==> src/rtl/scan_loader_if.sv <==
// Byte-stream handshakes between a configuration source and scan_loader.
// master drives in_* and out_ready; slave is the loader side.
interface scan_loader_if;
  logic       in_valid;
  logic       in_ready;
  logic [7:0] in_data;
  logic       out_valid;
  logic       out_ready;
  logic [7:0] out_data;

  modport master (
    output in_valid, in_data, out_ready,
    input  in_ready, out_valid, out_data
  );

  modport slave (
    input  in_valid, in_data, out_ready,
    output in_ready, out_valid, out_data
  );
endinterface

==> src/rtl/scan_loader.sv <==
// Streams configuration bytes LSB first into a scan chain, then commits.
// Define SCAN_READBACK_EN to capture the chain output as readback bytes.
module scan_loader #(
  parameter int CHAIN_LEN = 1024
) (
  input  logic       clk,
  input  logic       rst,
  input  logic       start,
  input  logic [1:0] cfg_sel,
  scan_loader_if.slave bus,
  output logic       busy,
  output logic       done,
  output logic       scan_se,
  output logic       scan_sc,
  output logic [1:0] scan_cfg,
  input  logic       scan_sc_in
);

  localparam int NBYTES = CHAIN_LEN / 8;
  localparam int BW = $clog2(NBYTES + 1);
  localparam logic [BW-1:0] LAST = BW'(NBYTES - 1);

  typedef enum logic [2:0] {
    IDLE,
    LOAD,
    SHIFT,
    COMMIT,
    FINISH
  } state_e;

  state_e        state_q, state_d;
  logic [1:0]    cfg_q, cfg_d;
  logic [BW-1:0] byte_q, byte_d;
  logic [2:0]    bit_q, bit_d;
  logic [7:0]    sr_q, sr_d;
  logic          start_q;
  logic          in_rdy;
  logic          rb_busy;

`ifdef SCAN_READBACK_EN
  logic [7:0] cap_q, cap_d;
  logic [7:0] od_q, od_d;
  logic       ov_q, ov_d;

  assign rb_busy       = ov_q;
  assign bus.out_valid = ov_q;
  assign bus.out_data  = od_q;
`else
  logic unused_rb;

  assign rb_busy       = 1'b0;
  assign bus.out_valid = 1'b0;
  assign bus.out_data  = '0;
  assign unused_rb     = scan_sc_in ^ bus.out_ready;
`endif

  assign busy         = (state_q != IDLE);
  assign bus.in_ready = in_rdy;

  always_comb begin
    state_d  = state_q;
    cfg_d    = cfg_q;
    byte_d   = byte_q;
    bit_d    = bit_q;
    sr_d     = sr_q;
    in_rdy   = 1'b0;
    done     = 1'b0;
    scan_se  = 1'b0;
    scan_sc  = 1'b0;
    scan_cfg = 2'd0;
`ifdef SCAN_READBACK_EN
    cap_d = cap_q;
    od_d  = od_q;
    ov_d  = ov_q;
    if (ov_q && bus.out_ready) ov_d = 1'b0;
`endif
    unique case (state_q)
      IDLE: begin
        // a held start only launches one load
        if (start && !start_q) begin
          cfg_d   = cfg_sel;
          byte_d  = '0;
          state_d = LOAD;
        end
      end
      LOAD: begin
        in_rdy = !rb_busy;
        if (bus.in_valid && in_rdy) begin
          sr_d    = bus.in_data;
          bit_d   = 3'd0;
          state_d = SHIFT;
        end
      end
      SHIFT: begin
        scan_se = 1'b1;
        scan_sc = sr_q[0];
        sr_d    = {1'b0, sr_q[7:1]};
        bit_d   = bit_q + 3'd1;
`ifdef SCAN_READBACK_EN
        cap_d = {scan_sc_in, cap_q[7:1]};
`endif
        if (bit_q == 3'd7) begin
          byte_d = byte_q + BW'(1);
`ifdef SCAN_READBACK_EN
          od_d = cap_d;
          ov_d = 1'b1;
`endif
          if (byte_q != LAST)
            state_d = LOAD;
          else if (cfg_q != 2'd0)
            state_d = COMMIT;
          else
            state_d = FINISH;
        end
      end
      COMMIT: begin
        scan_cfg = cfg_q;
        state_d  = FINISH;
      end
      FINISH: begin
        if (!rb_busy) begin
          done    = 1'b1;
          state_d = IDLE;
        end
      end
      default: state_d = IDLE;
    endcase
  end

  always_ff @(posedge clk) begin
    if (rst) begin
      state_q <= IDLE;
      cfg_q   <= 2'd0;
      byte_q  <= '0;
      bit_q   <= 3'd0;
      sr_q    <= 8'd0;
      start_q <= 1'b0;
`ifdef SCAN_READBACK_EN
      cap_q <= 8'd0;
      od_q  <= 8'd0;
      ov_q  <= 1'b0;
`endif
    end else begin
      state_q <= state_d;
      cfg_q   <= cfg_d;
      byte_q  <= byte_d;
      bit_q   <= bit_d;
      sr_q    <= sr_d;
      start_q <= start;
`ifdef SCAN_READBACK_EN
      cap_q <= cap_d;
      od_q  <= od_d;
      ov_q  <= ov_d;
`endif
    end
  end

endmodule

==> src/flat_wrapper.sv <==
// flat-port wrapper written by rule: the top's interface ports become plain ports
module scan_loader_flat 
#(
  parameter int CHAIN_LEN = 1024
)
  (clk, rst, start, cfg_sel, busy, done, scan_se, scan_sc, scan_cfg, scan_sc_in, bus_in_valid, bus_in_data, bus_out_ready, bus_in_ready, bus_out_valid, bus_out_data);
  scan_loader_if bus_i ();
  input  logic clk;
  input  logic rst;
  input  logic start;
  input  logic [1:0] cfg_sel;
  output logic busy;
  output logic done;
  output logic scan_se;
  output logic scan_sc;
  output logic [1:0] scan_cfg;
  input  logic scan_sc_in;
  input wire logic [$bits(bus_i.in_valid)-1:0] bus_in_valid;
  input wire logic [$bits(bus_i.in_data)-1:0] bus_in_data;
  input wire logic [$bits(bus_i.out_ready)-1:0] bus_out_ready;
  output wire logic [$bits(bus_i.in_ready)-1:0] bus_in_ready;
  output wire logic [$bits(bus_i.out_valid)-1:0] bus_out_valid;
  output wire logic [$bits(bus_i.out_data)-1:0] bus_out_data;
  assign bus_i.in_valid = bus_in_valid;
  assign bus_i.in_data = bus_in_data;
  assign bus_i.out_ready = bus_out_ready;
  assign bus_in_ready = bus_i.in_ready;
  assign bus_out_valid = bus_i.out_valid;
  assign bus_out_data = bus_i.out_data;
  scan_loader #(.CHAIN_LEN(CHAIN_LEN)) u_core (.clk(clk), .rst(rst), .start(start), .cfg_sel(cfg_sel), .bus(bus_i), .busy(busy), .done(done), .scan_se(scan_se), .scan_sc(scan_sc), .scan_cfg(scan_cfg), .scan_sc_in(scan_sc_in));
endmodule
==> config.mk <==
export PLATFORM = asap7
export DESIGN_NAME = scan_loader_flat
export DESIGN_NICKNAME = d
export VERILOG_FILES = /design/src/rtl/scan_loader_if.sv /design/src/rtl/scan_loader.sv /design/src/flat_wrapper.sv
export SDC_FILE = /design/constraint.sdc
export NUM_CORES = 1
export LEC_CHECK = 0
export ABC_AREA = 1
export BUFFER_PORTS_ARGS = -buffer_cell BUFx2_ASAP7_75t_R
export CAP_MARGIN = 15
export CORE_ASPECT_RATIO = 1.4
export CORE_UTILIZATION = 50
export CORNER = BC
export DETAILED_ROUTE_END_ITERATION = 8
export PLACE_DENSITY = 0.74
export SLEW_MARGIN = 20
export SYNTH_ARGS = -nofsm -noshare
export SYNTH_HDL_FRONTEND = slang
export SYNTH_SLANG_ARGS = --single-unit
==> constraint.sdc <==
# times in ps, capacitances in fF
create_clock -name clk -period 350 [get_ports clk]
set_clock_uncertainty 5 [all_clocks]
set_input_delay 35 -clock clk [delete_from_list [all_inputs] [get_ports clk]]
set_output_delay 35 -clock clk [all_outputs]
set_load 2 [all_outputs]
* Word-level counts from Yosys, hierarchy flattened
Index checks and enable logic that the tools add are counted.
** Cells by class
- $add $sub $neg :: 2
- Equality and inequality tests :: 9
- Multiplexer cells :: 18
- Reductions and logical operators :: 11
** Operators with widths (count)
- 8-bit case mux with 2 select lines :: 2
- 8-bit two-way mux :: 3
- 3-bit two-way mux :: 6
- 3-bit case mux with 4 select lines :: 1
- 8-bit by 1-bit adder with 8-bit output (second input constant) :: 1
- 8-bit by 7-bit inequality test with 1-bit output (second input constant) :: 1
- 3-bit by 2-bit equality test with 1-bit output (second input constant) :: 2
- 3-bit equality test (second input constant) :: 2
- 3-bit case mux with 2 select lines :: 1
- 3-bit AND reduction :: 2
- 2-bit nonzero test :: 3
- 1-bit two-way mux :: 4
- 2-bit by 1-bit inequality test with 1-bit output (second input constant) :: 2
- 2-bit AND reduction :: 2
- 3-bit by 1-bit adder with 3-bit output (second input constant) :: 1
- 3-bit by 1-bit equality test with 1-bit output (second input constant) :: 1
- 3-bit logical NOT :: 1
- 3-bit nonzero test :: 1
- 2-bit two-way mux :: 1
- 2-bit inequality test (second input constant) :: 1
- 1-bit logical AND :: 1
- 1-bit logical NOT :: 1
** Word-level totals
- Register bits after elaboration :: 25
- Bits of input ports :: 16
- Word-level logic and storage cells :: 46

* Longest topological paths before layout
Gate-level depths: netlist of run 1.
- Depth after elaboration :: 5
- Mapped depth :: 9

* Worst setup path before layout of run 1
Ideal clock, no wire load.
- Path type :: reg2reg
- From :: reg u_core.state_q[0]
- To :: reg u_core.sr_q[3]
- Library setup time :: 15.0 ps
- Arrival time :: 164.4 ps
- Required time :: 330.0 ps
- Path slack :: 165.5 ps
- Stages on the path, launching flop included :: 8
- Period minus slack after synthesis :: 184.5 ps
- Cell sequence :: DFFHQNx1 -> INVx1 -> AND3x1 -> BUFx6f -> AOI21x1 -> BUFx4f -> AOI21x1 -> OA21x2
** Between the ends
- Cells in the longest elaborated chain, start to end :: 3
- Elaborated cells between the ends (all ways) :: 6
** Ends and longest elaborated chain
- start, declared :: RTL line scan_loader.sv:31 : state_e state_q, state_d;
- start signal, assigned :: RTL line scan_loader.sv:144 : state_q <= state_d;
- 3-bit by 1-bit equality test with 1-bit output or 3-bit by 2-bit equality test with 1-bit output (tied branches) :: RTL line scan_loader.sv:77 : unique case (state_q)
- 2-bit inequality test (no source line) or 2-bit nonzero test (tied branches)
- 2-bit AND reduction (no source line)
- end signal, assigned :: RTL line scan_loader.sv:148 : sr_q <= sr_d;
- end, declared :: RTL line scan_loader.sv:35 : logic [7:0] sr_q, sr_d;
Parallel ways exist; a longest one is shown, timed or not.
A chain may end at the register's enable or synchronous reset.

* Worst setup path after layout of run 1
- From :: reg u_core.state_q[0]
- To :: out scan_sc
** Between the ends
- Cells in the longest elaborated chain, start to end :: 2
** Ends and longest elaborated chain
- 3-bit by 2-bit equality test with 1-bit output :: RTL line scan_loader.sv:77
- 1-bit two-way mux :: RTL line scan_loader.sv:77
- end, declared :: RTL line flat_wrapper.sv:15 : output logic scan_sc;
No other way between the ends.

==> results of run 1 <==
[how the worst max path moves through the flow]
stage	from	endpoint	slack, ps
final	u_core.state_q[0]	scan_sc	80
after global routing	u_core.state_q[2]	scan_sc	72
after CTS	u_core.state_q[2]	scan_sc	77
after detailed placement	u_core.state_q[2]	u_core.sr_q[7]	108
after global placement	u_core.state_q[0]	u_core.sr_q[7]	108
after floorplan	u_core.state_q[0]	u_core.sr_q[3]	166
[layout make-up]
class	count	area (um^2)
clock buffer	4	0.292
multi-input combinational	131	13.6
tie	9	0.394
sequential	25	7.29
timing repair buffer	20	1.46
fill	262	19.1
tap	58	1.69
inverter	22	0.991
[layer usage]
metal,vias to the layer above,GRT usage,wire (um)
M1,642,-,-
M4,24,0.0157,14
M2,776,0.118,131
M7,-,0,0
M3,42,0.121,173
M5,0,0.0257,18
M6,0,0,0
[flip-flops by register name, indices dropped and copies added, names as in the netlist]
signal and count:
u_core.state_q 3, u_core.byte_q 8, u_core.cfg_q 2, u_core.sr_q 8
u_core.bit_q 3, u_core.start_q 1
[report_power, final]
part,internal [uW],total (uW),switching (uW)
registers,152,177,25.1
clock network,15.4,48.4,33.0
logic,83.0,233,150
total,250,458,208
[cells in the mapped netlist]
master / instances
DFFHQNx1: 25
NOR2x1: 24
AOI21x1: 23
INVx1: 20
NAND2x1: 16
OA21x2: 14
OAI21x1: 13
BUFx2: 11
AO21x1: 10
AND2x2: 8
NAND2x2: 5
AND3x1: 4
NOR2x2: 4
BUFx6f: 3
AND4x1: 2
INVx2: 2
NAND3x1: 2
OR2x2: 2
AOI211x1: 1
BUFx3: 1
BUFx4f: 1
NOR3x1: 1
OR3x1: 1
TIELOx1: 1
XOR2x2: 1
[cell families after synthesis]
logic type,Yosys count,synth area share
buffers and inverters,38,0.104
other,1,0.00187
AO/OA/AOI/OAI,61,0.285
flip-flops,25,0.311
AND/OR/NAND/NOR,69,0.291
XOR/XNOR,1,0.00685
[metrics by stage]
step                utilization  hold WS, ps  cells  worst slack (ps)  total power (uW)
floorplan                     -         32.2    203               166               415
global placement          0.568         41.2    265               108               416
detailed placement        0.568         40.7    265               108               417
CTS                       0.575         3.04    269              77.1               462
global route              0.575         2.45    269              71.8               475
finish                    0.575         3.08    269              80.1               458
==> results_dict.tcl, run 1 <==
set metrics [dict create \
    worstHoldStart "start" \
    synth_cell_type_count 25 \
    port_buffers 20 \
    worstHoldPathType "primary input to flip-flop" \
    yosys.area.top_type "DFFHQNx1" \
    crit_fanout 18 \
    worst-path-stages 5 \
    finalWirelength_um 338 \
    clk_latency_ps 37 \
    worstRegToRegCells 6 \
    critPathRequiredTime_ps 310 \
    drc_errors 0 \
    path_buf_inv 2 \
    grt_pass1_wl_um 592 \
    vias_per_cell 5.52 \
    final.min_clock_period_ps 270 \
    netlist_area_um2 23.4 \
    cts_made_buffers 3 \
    reg2reg_to "u_core.bit_q[2]" \
    start_util 0.522 \
    via_count 1484 \
    fin_crit_sh 0.771 \
    seq_area_frac_synth 0.311 \
    gp_congestion 0.505 \
    cts_htree_levels 1 \
    drv_cap 0 \
    cts_hold_buffers 0 \
    fmax_ghz 3.70 \
    syn_avg_cell_area_um2 0.120 \
    ir_worst_vdd_uv 6710 \
    grt.overflow.total 0 \
    crit_arrival_ps 230 \
    grt_start_max_net_pins 19 \
    worstSetupPathType "flip-flop to primary output" \
    syn_inst 195 \
    worst-slew-pin-transition_ps 103 \
    mostFrequentLayoutCell "DFFHQNx1" \
    final_layout_size_suffix_gt1_frac 0.284 \
    cp_top_family "simple AND/OR/NAND/NOR gates" \
    yosys_warnings 1 \
    antenna_left 0 \
    fin_nets 228 \
    dpl_cell_area_um2 25.5 \
    drt_iter0_drc 23 \
    wire_per_inst_um 1.26 \
    synth_top_area_share 0.311 \
    critPathLaunchType "flip-flop" \
    layout_common_cells "25 x DFFHQNx1, 24 x NOR2x1, 24 x BUFx2" \
    postLayoutCellArea_um2 25.8 \
    whs_path_depth 2 \
    status "complete, no violations" \
    min_to "u_core.start_q" \
    diodes 0 \
    slew_headroom 0.679 \
    synth_area_leaders "DFFHQNx1 31%, AOI21x1 11%, NOR2x1 9.0%, OAI21x1 6.5%, OA21x2 6.1%" \
    clkSlewWorstSetupHoldPaths_ps 31 \
    cp_cell_sequence "NAND2x2 > NOR2x2 > INVx2 > NOR2x1 > BUFx2" \
    firstDrtPassIters 2 \
    finalSetupViolations 0 \
    std_cell_rows 29 \
    endpoint_kind "primary output" \
    clock-sinks 25 \
    regToRegStartpoint "u_core.state_q[0]" \
    synth-seq-cells 25 \
    area_growth_pct 10.0 \
    slowest_stage "DFFHQNx1" \
    slew_viol_final 0 \
    die_w_um 7.78 \
    grt_usage 0.0576 \
    grt_pass1_vias 1504 \
    core_area_um2 44.8 \
    reg2reg_slack_ps 113 \
    cts_tree "done" \
    ios 32 \
    postCtsSetupBuffers 0 \
    cts_resized 0 \
    die-area_um2 78.6 \
    root_buffer "BUFx2" \
    die_h_um 10.1 \
    clockBufferDepth 2 \
    max_stage_delay_ps 50 \
    hpwl_um 262 \
    finalHoldViolCount 0 \
    p_leak_uw 0.0144 \
    rsz0062_at_grt "no" \
    powerDensity_nw_per_um2 17800 \
    timing.setup.tns_ps 0 \
]
Power figures use the tool's default switching activity.
==> run 2: changes to the inputs <==
- ABC_AREA: 1 -> 0
- clock period: 350 -> 280 ps (I/O delays scaled with it)
==> run 2 against run 1 <==
Effect of this change:
- die area shrank 4.8%
- global-route usage grew 0.81 points
- sequential power shrank 9.6%
- critical endpoint is now scan_se
==> results_dict.tcl, run 2 <==
set metrics [dict create \
    layout_common_cells "25 x DFFHQNx1, 24 x BUFx2, 20 x INVx1" \
    cts_hold_buffers 1 \
    ios 32 \
    postLayoutCellArea_um2 24.6 \
    worst-slew-pin-transition_ps 71.7 \
    drv_cap 0 \
    fmax_ghz 4.13 \
    ys.flop_type "DFFHQNx1" \
    endpoint_kind "primary output" \
    start_util 0.522 \
    fill_cells 227 \
    finalSetupViolations 0 \
    die-area_um2 74.8 \
    die_h_um 9.84 \
    regArea_um2 7.29 \
    ys_async_sr_fraction 0 \
    fin_nets 213 \
    finalHoldViolCount 0 \
    place_inst 247 \
    slew_viol_final 0 \
    sw_frac_of_total 0.294 \
    synth_common_cells "25 x DFFHQNx1, 20 x INVx1, 16 x AND3x1, 14 x BUFx2, 14 x OA21x2" \
    hpwl_um 307 \
    vias_per_cell 6.29 \
    drt_iter0_drc 18 \
    worstSetupPathType "flip-flop to primary output" \
    via_count 1585 \
    clk_latency_ps 38 \
    slew_headroom 0.776 \
    final.min_clock_period_ps 242 \
    regToRegStartpoint "u_core.state_q[2]" \
    grt_usage 0.0658 \
    syn_inst 180 \
    std_cell_rows 28 \
    top_layer_used "M5" \
    clkSlewWorstSetupHoldPaths_ps 33 \
    diodes 0 \
    drt-m2-wl_um 126 \
    synth_most_common_cell "DFFHQNx1" \
    routed-wl-m3_um 211 \
    crit_start "u_core.state_q[2]" \
    wire_per_inst_um 1.56 \
    grt_start_max_net_pins 16 \
    finalWorstSetupSlack_ps 37.8 \
    cts_htree_levels 1 \
    worstHoldPathType "primary input to flip-flop" \
    yosys_warnings 1 \
    root_buffer "BUFx2" \
    ir_worst_vdd_uv 5520 \
    timing.setup.tns_ps 0 \
    grt_pass1_wl_um 661 \
    gp_congestion 0.524 \
    crit_fanout 12 \
    port_buffers 20 \
    wl_m4_um 33 \
    reg_top3 "u_core.byte_q: 8 flops, u_core.sr_q: 8 flops" \
    seq_power_share 0.443 \
    cts_made_buffers 3 \
    synth_cell_type_count 29 \
    worstHoldStart "cfg_sel[0]" \
    area_growth_pct 11.8 \
    synth_top_area_share 0.332 \
    p_leak_uw 0.0139 \
    clockBufferDepth 2 \
    fin_cells 252 \
    p_clk_frac 0.298 \
    dpl_cell_area_um2 23.8 \
    cts_tree "done" \
    grt.overflow.total 0 \
    synth-seq-cells 25 \
    comb_power_share 0.260 \
    syn_avg_cell_area_um2 0.122 \
    critPathRequiredTime_ps 247 \
    critPathLaunchType "flip-flop" \
    synth_area_leaders "DFFHQNx1 33%, AOI211x1 7.2%, OA21x2 6.5%, AND3x1 6.4%, OR4x1 5.1%" \
    place_ws_ps 77.8 \
    finalWirelength_um 392 \
    postCtsSetupBuffers 0 \
    seq_area_frac_synth 0.332 \
    cts_resized 0 \
    rsz0062_at_grt "no" \
    yosys.area.top_type "DFFHQNx1" \
    firstDrtPassIters 2 \
    netlist_area_um2 22.0 \
    drc_errors 0 \
    core_area_um2 42.0 \
    mostFrequentLayoutCell "DFFHQNx1" \
    clock-sinks 25 \
    switchingPower_uw 106 \
    crit_arrival_ps 209 \
    grt_pass1_vias 1557 \
    final_layout_size_suffix_gt1_frac 0.311 \
    fin_crit_sh 0.865 \
    status "complete, no violations" \
    die_w_um 7.60 \
    powerDensity_nw_per_um2 14700 \
    multiInputGateArea_um2 11.7 \
    antenna_left 0 \
    internal_power_uw 255 \
]
## run 2: layout make-up
| type | instances | area share |
|---|---|---|
| multi-input combinational | 111 | 0.476 |
| sequential | 25 | 0.297 |
| timing repair buffer | 25 | 0.0766 |
| tap | 56 | 0.0665 |
| inverter | 22 | 0.0410 |
| clock buffer | 4 | 0.0267 |
| tie | 9 | 0.0160 |
## run 2: path summary, 6_finish.rpt
| path | end | slack [ps] | cells after the start |
|---|---|---|---|
| worst max-delay path | scan_se | 38 | 4 |
| worst min register to register | u_core.sr_q[7] | 43 | 2 |
| worst max register to register | u_core.byte_q[7] | 77 | 5 |
| worst min-delay path | u_core.cfg_q[0] | 3 | 2 |
## run 2: logic make-up after synthesis
kind of cell	synth area share
AND/OR/NAND/NOR	0.291
AO/OA/AOI/OAI	0.234
buffers and inverters	0.133
flip-flops	0.332
XOR/XNOR	0.00730
other	0.00199
## run 2: stage by stage
stage                      util  hold slack, ps  power [uW]
after global routing      0.584            1.07         370
after global placement    0.567            41.4         257
after CTS                 0.584            2.26         362
after detailed placement  0.567            41.8         259
after floorplan               -            26.0         254
final                     0.584            2.85         361
## run 2: critical path: stages (launching register included)
cell      delay (ps)
DFFHQNx1          61
INVx1             14
OR3x1             48
INVx3             26
BUFx2             21
## run 2: metal layers
metal  track usage  up-vias
M7               0        -
M6               0        0
M5          0.0306        0
M4          0.0198       22
M3           0.140       85
M2           0.128      839
M1               -      639
## run 2: power groups by stage
stage / Combinational (uW) / Clock, uW / Sequential, uW
after floorplan: 92.0 / 0 / 162
after global placement: 92.3 / 0 / 165
after detailed placement: 93.3 / 0 / 165
after CTS: 93.9 / 108 / 160
after global routing: 98.2 / 111 / 161
final: 93.8 / 108 / 160
==> run 3: changes to the inputs <==
- CORE_UTILIZATION: 50 -> 35
- PLACE_DENSITY: 0.74 -> default
- RECOVER_POWER: default -> 25
==> run 3 against run 2 <==
Effect of this change:
- combinational power is 3.5% lower
- via count decreased by 2.6%
- sequential power about the same
- non-clock buffer count fell by 1
- global-route usage down 1.4 points
- total power shrank 7.2%
- routed wire length is 1.5% higher
- die area increased by 32%
- maximum frequency down 1.6%
- utilization decreased by 18 points
==> results_dict.tcl, run 3 (same netlist as run 2, synthesis figures left out) <==
set metrics [dict create \
    status "complete, no violations" \
    drv_cap 0 \
    die-area_um2 98.9 \
    crit_fanout 12 \
    drc_errors 0 \
    drt_iter0_drc 11 \
    worst-slew-pin-transition_ps 74.8 \
    finalWorstSetupSlack_ps 33.8 \
    clock-sinks 25 \
    grt_usage 0.0518 \
    cts_made_buffers 3 \
    p_total_uw 336 \
    drt-m2-wl_um 154 \
    hpwl_um 297 \
    antenna_left 0 \
    timing.setup.tns_ps 0 \
    p_leak_uw 0.0135 \
    crit_arrival_ps 213 \
    reg_top3 "u_core.byte_q: 8 flops, u_core.sr_q: 8 flops" \
    fin_crit_sh 0.879 \
    grt.overflow.total 0 \
    grt_pass1_vias 1531 \
    final.min_clock_period_ps 246 \
    std_cell_rows 34 \
    layout_common_cells "25 x DFFHQNx1, 24 x BUFx2, 20 x INVx1" \
    cts_tree "done" \
    clockBufferDepth 2 \
    vias_per_cell 5.87 \
    reg2reg_to "u_core.byte_q[7]" \
    endpoint_kind "primary output" \
    cts_htree_levels 1 \
    ios 32 \
    root_buffer "BUFx2" \
    firstDrtPassIters 2 \
    wl_m4_um 21 \
    start_util 0.360 \
    finalWirelength_um 398 \
    fmax_ghz 4.06 \
    powerDensity_nw_per_um2 13600 \
    worstSetupPathType "flip-flop to primary output" \
    worstHoldPathType "primary input to flip-flop" \
    worstRegToRegCells 5 \
    slew_viol_final 0 \
    via_count 1544 \
    clkSlewWorstSetupHoldPaths_ps 35 \
    finalSetupViolations 0 \
    min_to "u_core.byte_q[0]" \
    finalHoldViolCount 0 \
    critPathRequiredTime_ps 247 \
    ir_worst_vdd_uv 2830 \
    mostFrequentLayoutCell "DFFHQNx1" \
    clk_latency_ps 39 \
    port_buffers 20 \
    worstHoldStart "rst" \
    regToRegStartpoint "u_core.state_q[0]" \
    grt_pass1_wl_um 660 \
    reg2reg_slack_ps 67 \
    critPathLaunchType "flip-flop" \
    place_ws_ps 67.1 \
    fin_util 0.403 \
    core_area_um2 61.0 \
    gp_congestion 0.515 \
    wire_per_inst_um 1.51 \
    whs_path_depth 2 \
    fin_nets 212 \
    die_w_um 8.69 \
    area_growth_pct 12.0 \
    crit_start "u_core.state_q[0]" \
    final_layout_size_suffix_gt1_frac 0.303 \
    grt_start_max_net_pins 15 \
    rsz0062_at_grt "no" \
    diodes 0 \
    routed-wl-m3_um 201 \
    slew_headroom 0.766 \
    die_h_um 11.4 \
]
run 3: cell count changes in the layout (fill, tap and decap cells not counted), sizes merged:
cell  delta
BUF      -1
run 3: cell type report:
type	count	area [um^2]
Tap cell	68	1.98
Timing Repair Buffer	24	1.79
Sequential cell	25	7.29
Inverter	22	1.01
Clock buffer	4	0.452
Tie cell	9	0.394
Fill cell	345	36.4
Multi-Input combinational cell	111	11.7
run 3: worst max path at each step:
stage,endpoint,depth (start not counted)
finish,scan_se,4
CTS,scan_se,4
floorplan,u_core.byte_q[7],4
detailed placement,u_core.sr_q[4],4
global route,scan_se,4
global placement,u_core.sr_q[4],4
run 3: worst max-delay path: stages, from the launching register on:
cell	delay, ps
DFFHQNx1	67
INVx2	23
OR3x1	41
INVx3	21
BUFx2	20
run 3: per-stage QoR:
step / hold slack [ps] / instances / instance area, um^2
finish: 2.87 / 263 / 24.6
global placement: 41.4 / 258 / 24.1
detailed placement: 41.5 / 258 / 24.1
global route: 1.57 / 263 / 24.6
floorplan: 26.0 / 188 / 22.3
CTS: 2.96 / 263 / 24.6
run 3: metal layers:
metal | up-vias | GRT usage | share of wire
M7 | - | 0 | 0
M3 | 52 | 0.110 | 0.51
M1 | 637 | - | -
M4 | 22 | 0.0153 | 0.053
M2 | 833 | 0.104 | 0.39
M6 | 0 | 0 | 0
M5 | 0 | 0.0221 | 0.050
run 3: where the power goes:
group / internal (uW) / switching, uW
registers: 150 / 12.0
clock network: 39.0 / 43.6
logic: 41.6 / 48.9
total: 231 / 105
run 3: timing repair:
action	CTS	global route
setup endpoints to repair	0	0
endpoints found under the hold margin	1	0
setup buffers	0	0
hold buffers	1	0
gates resized for setup	0	0
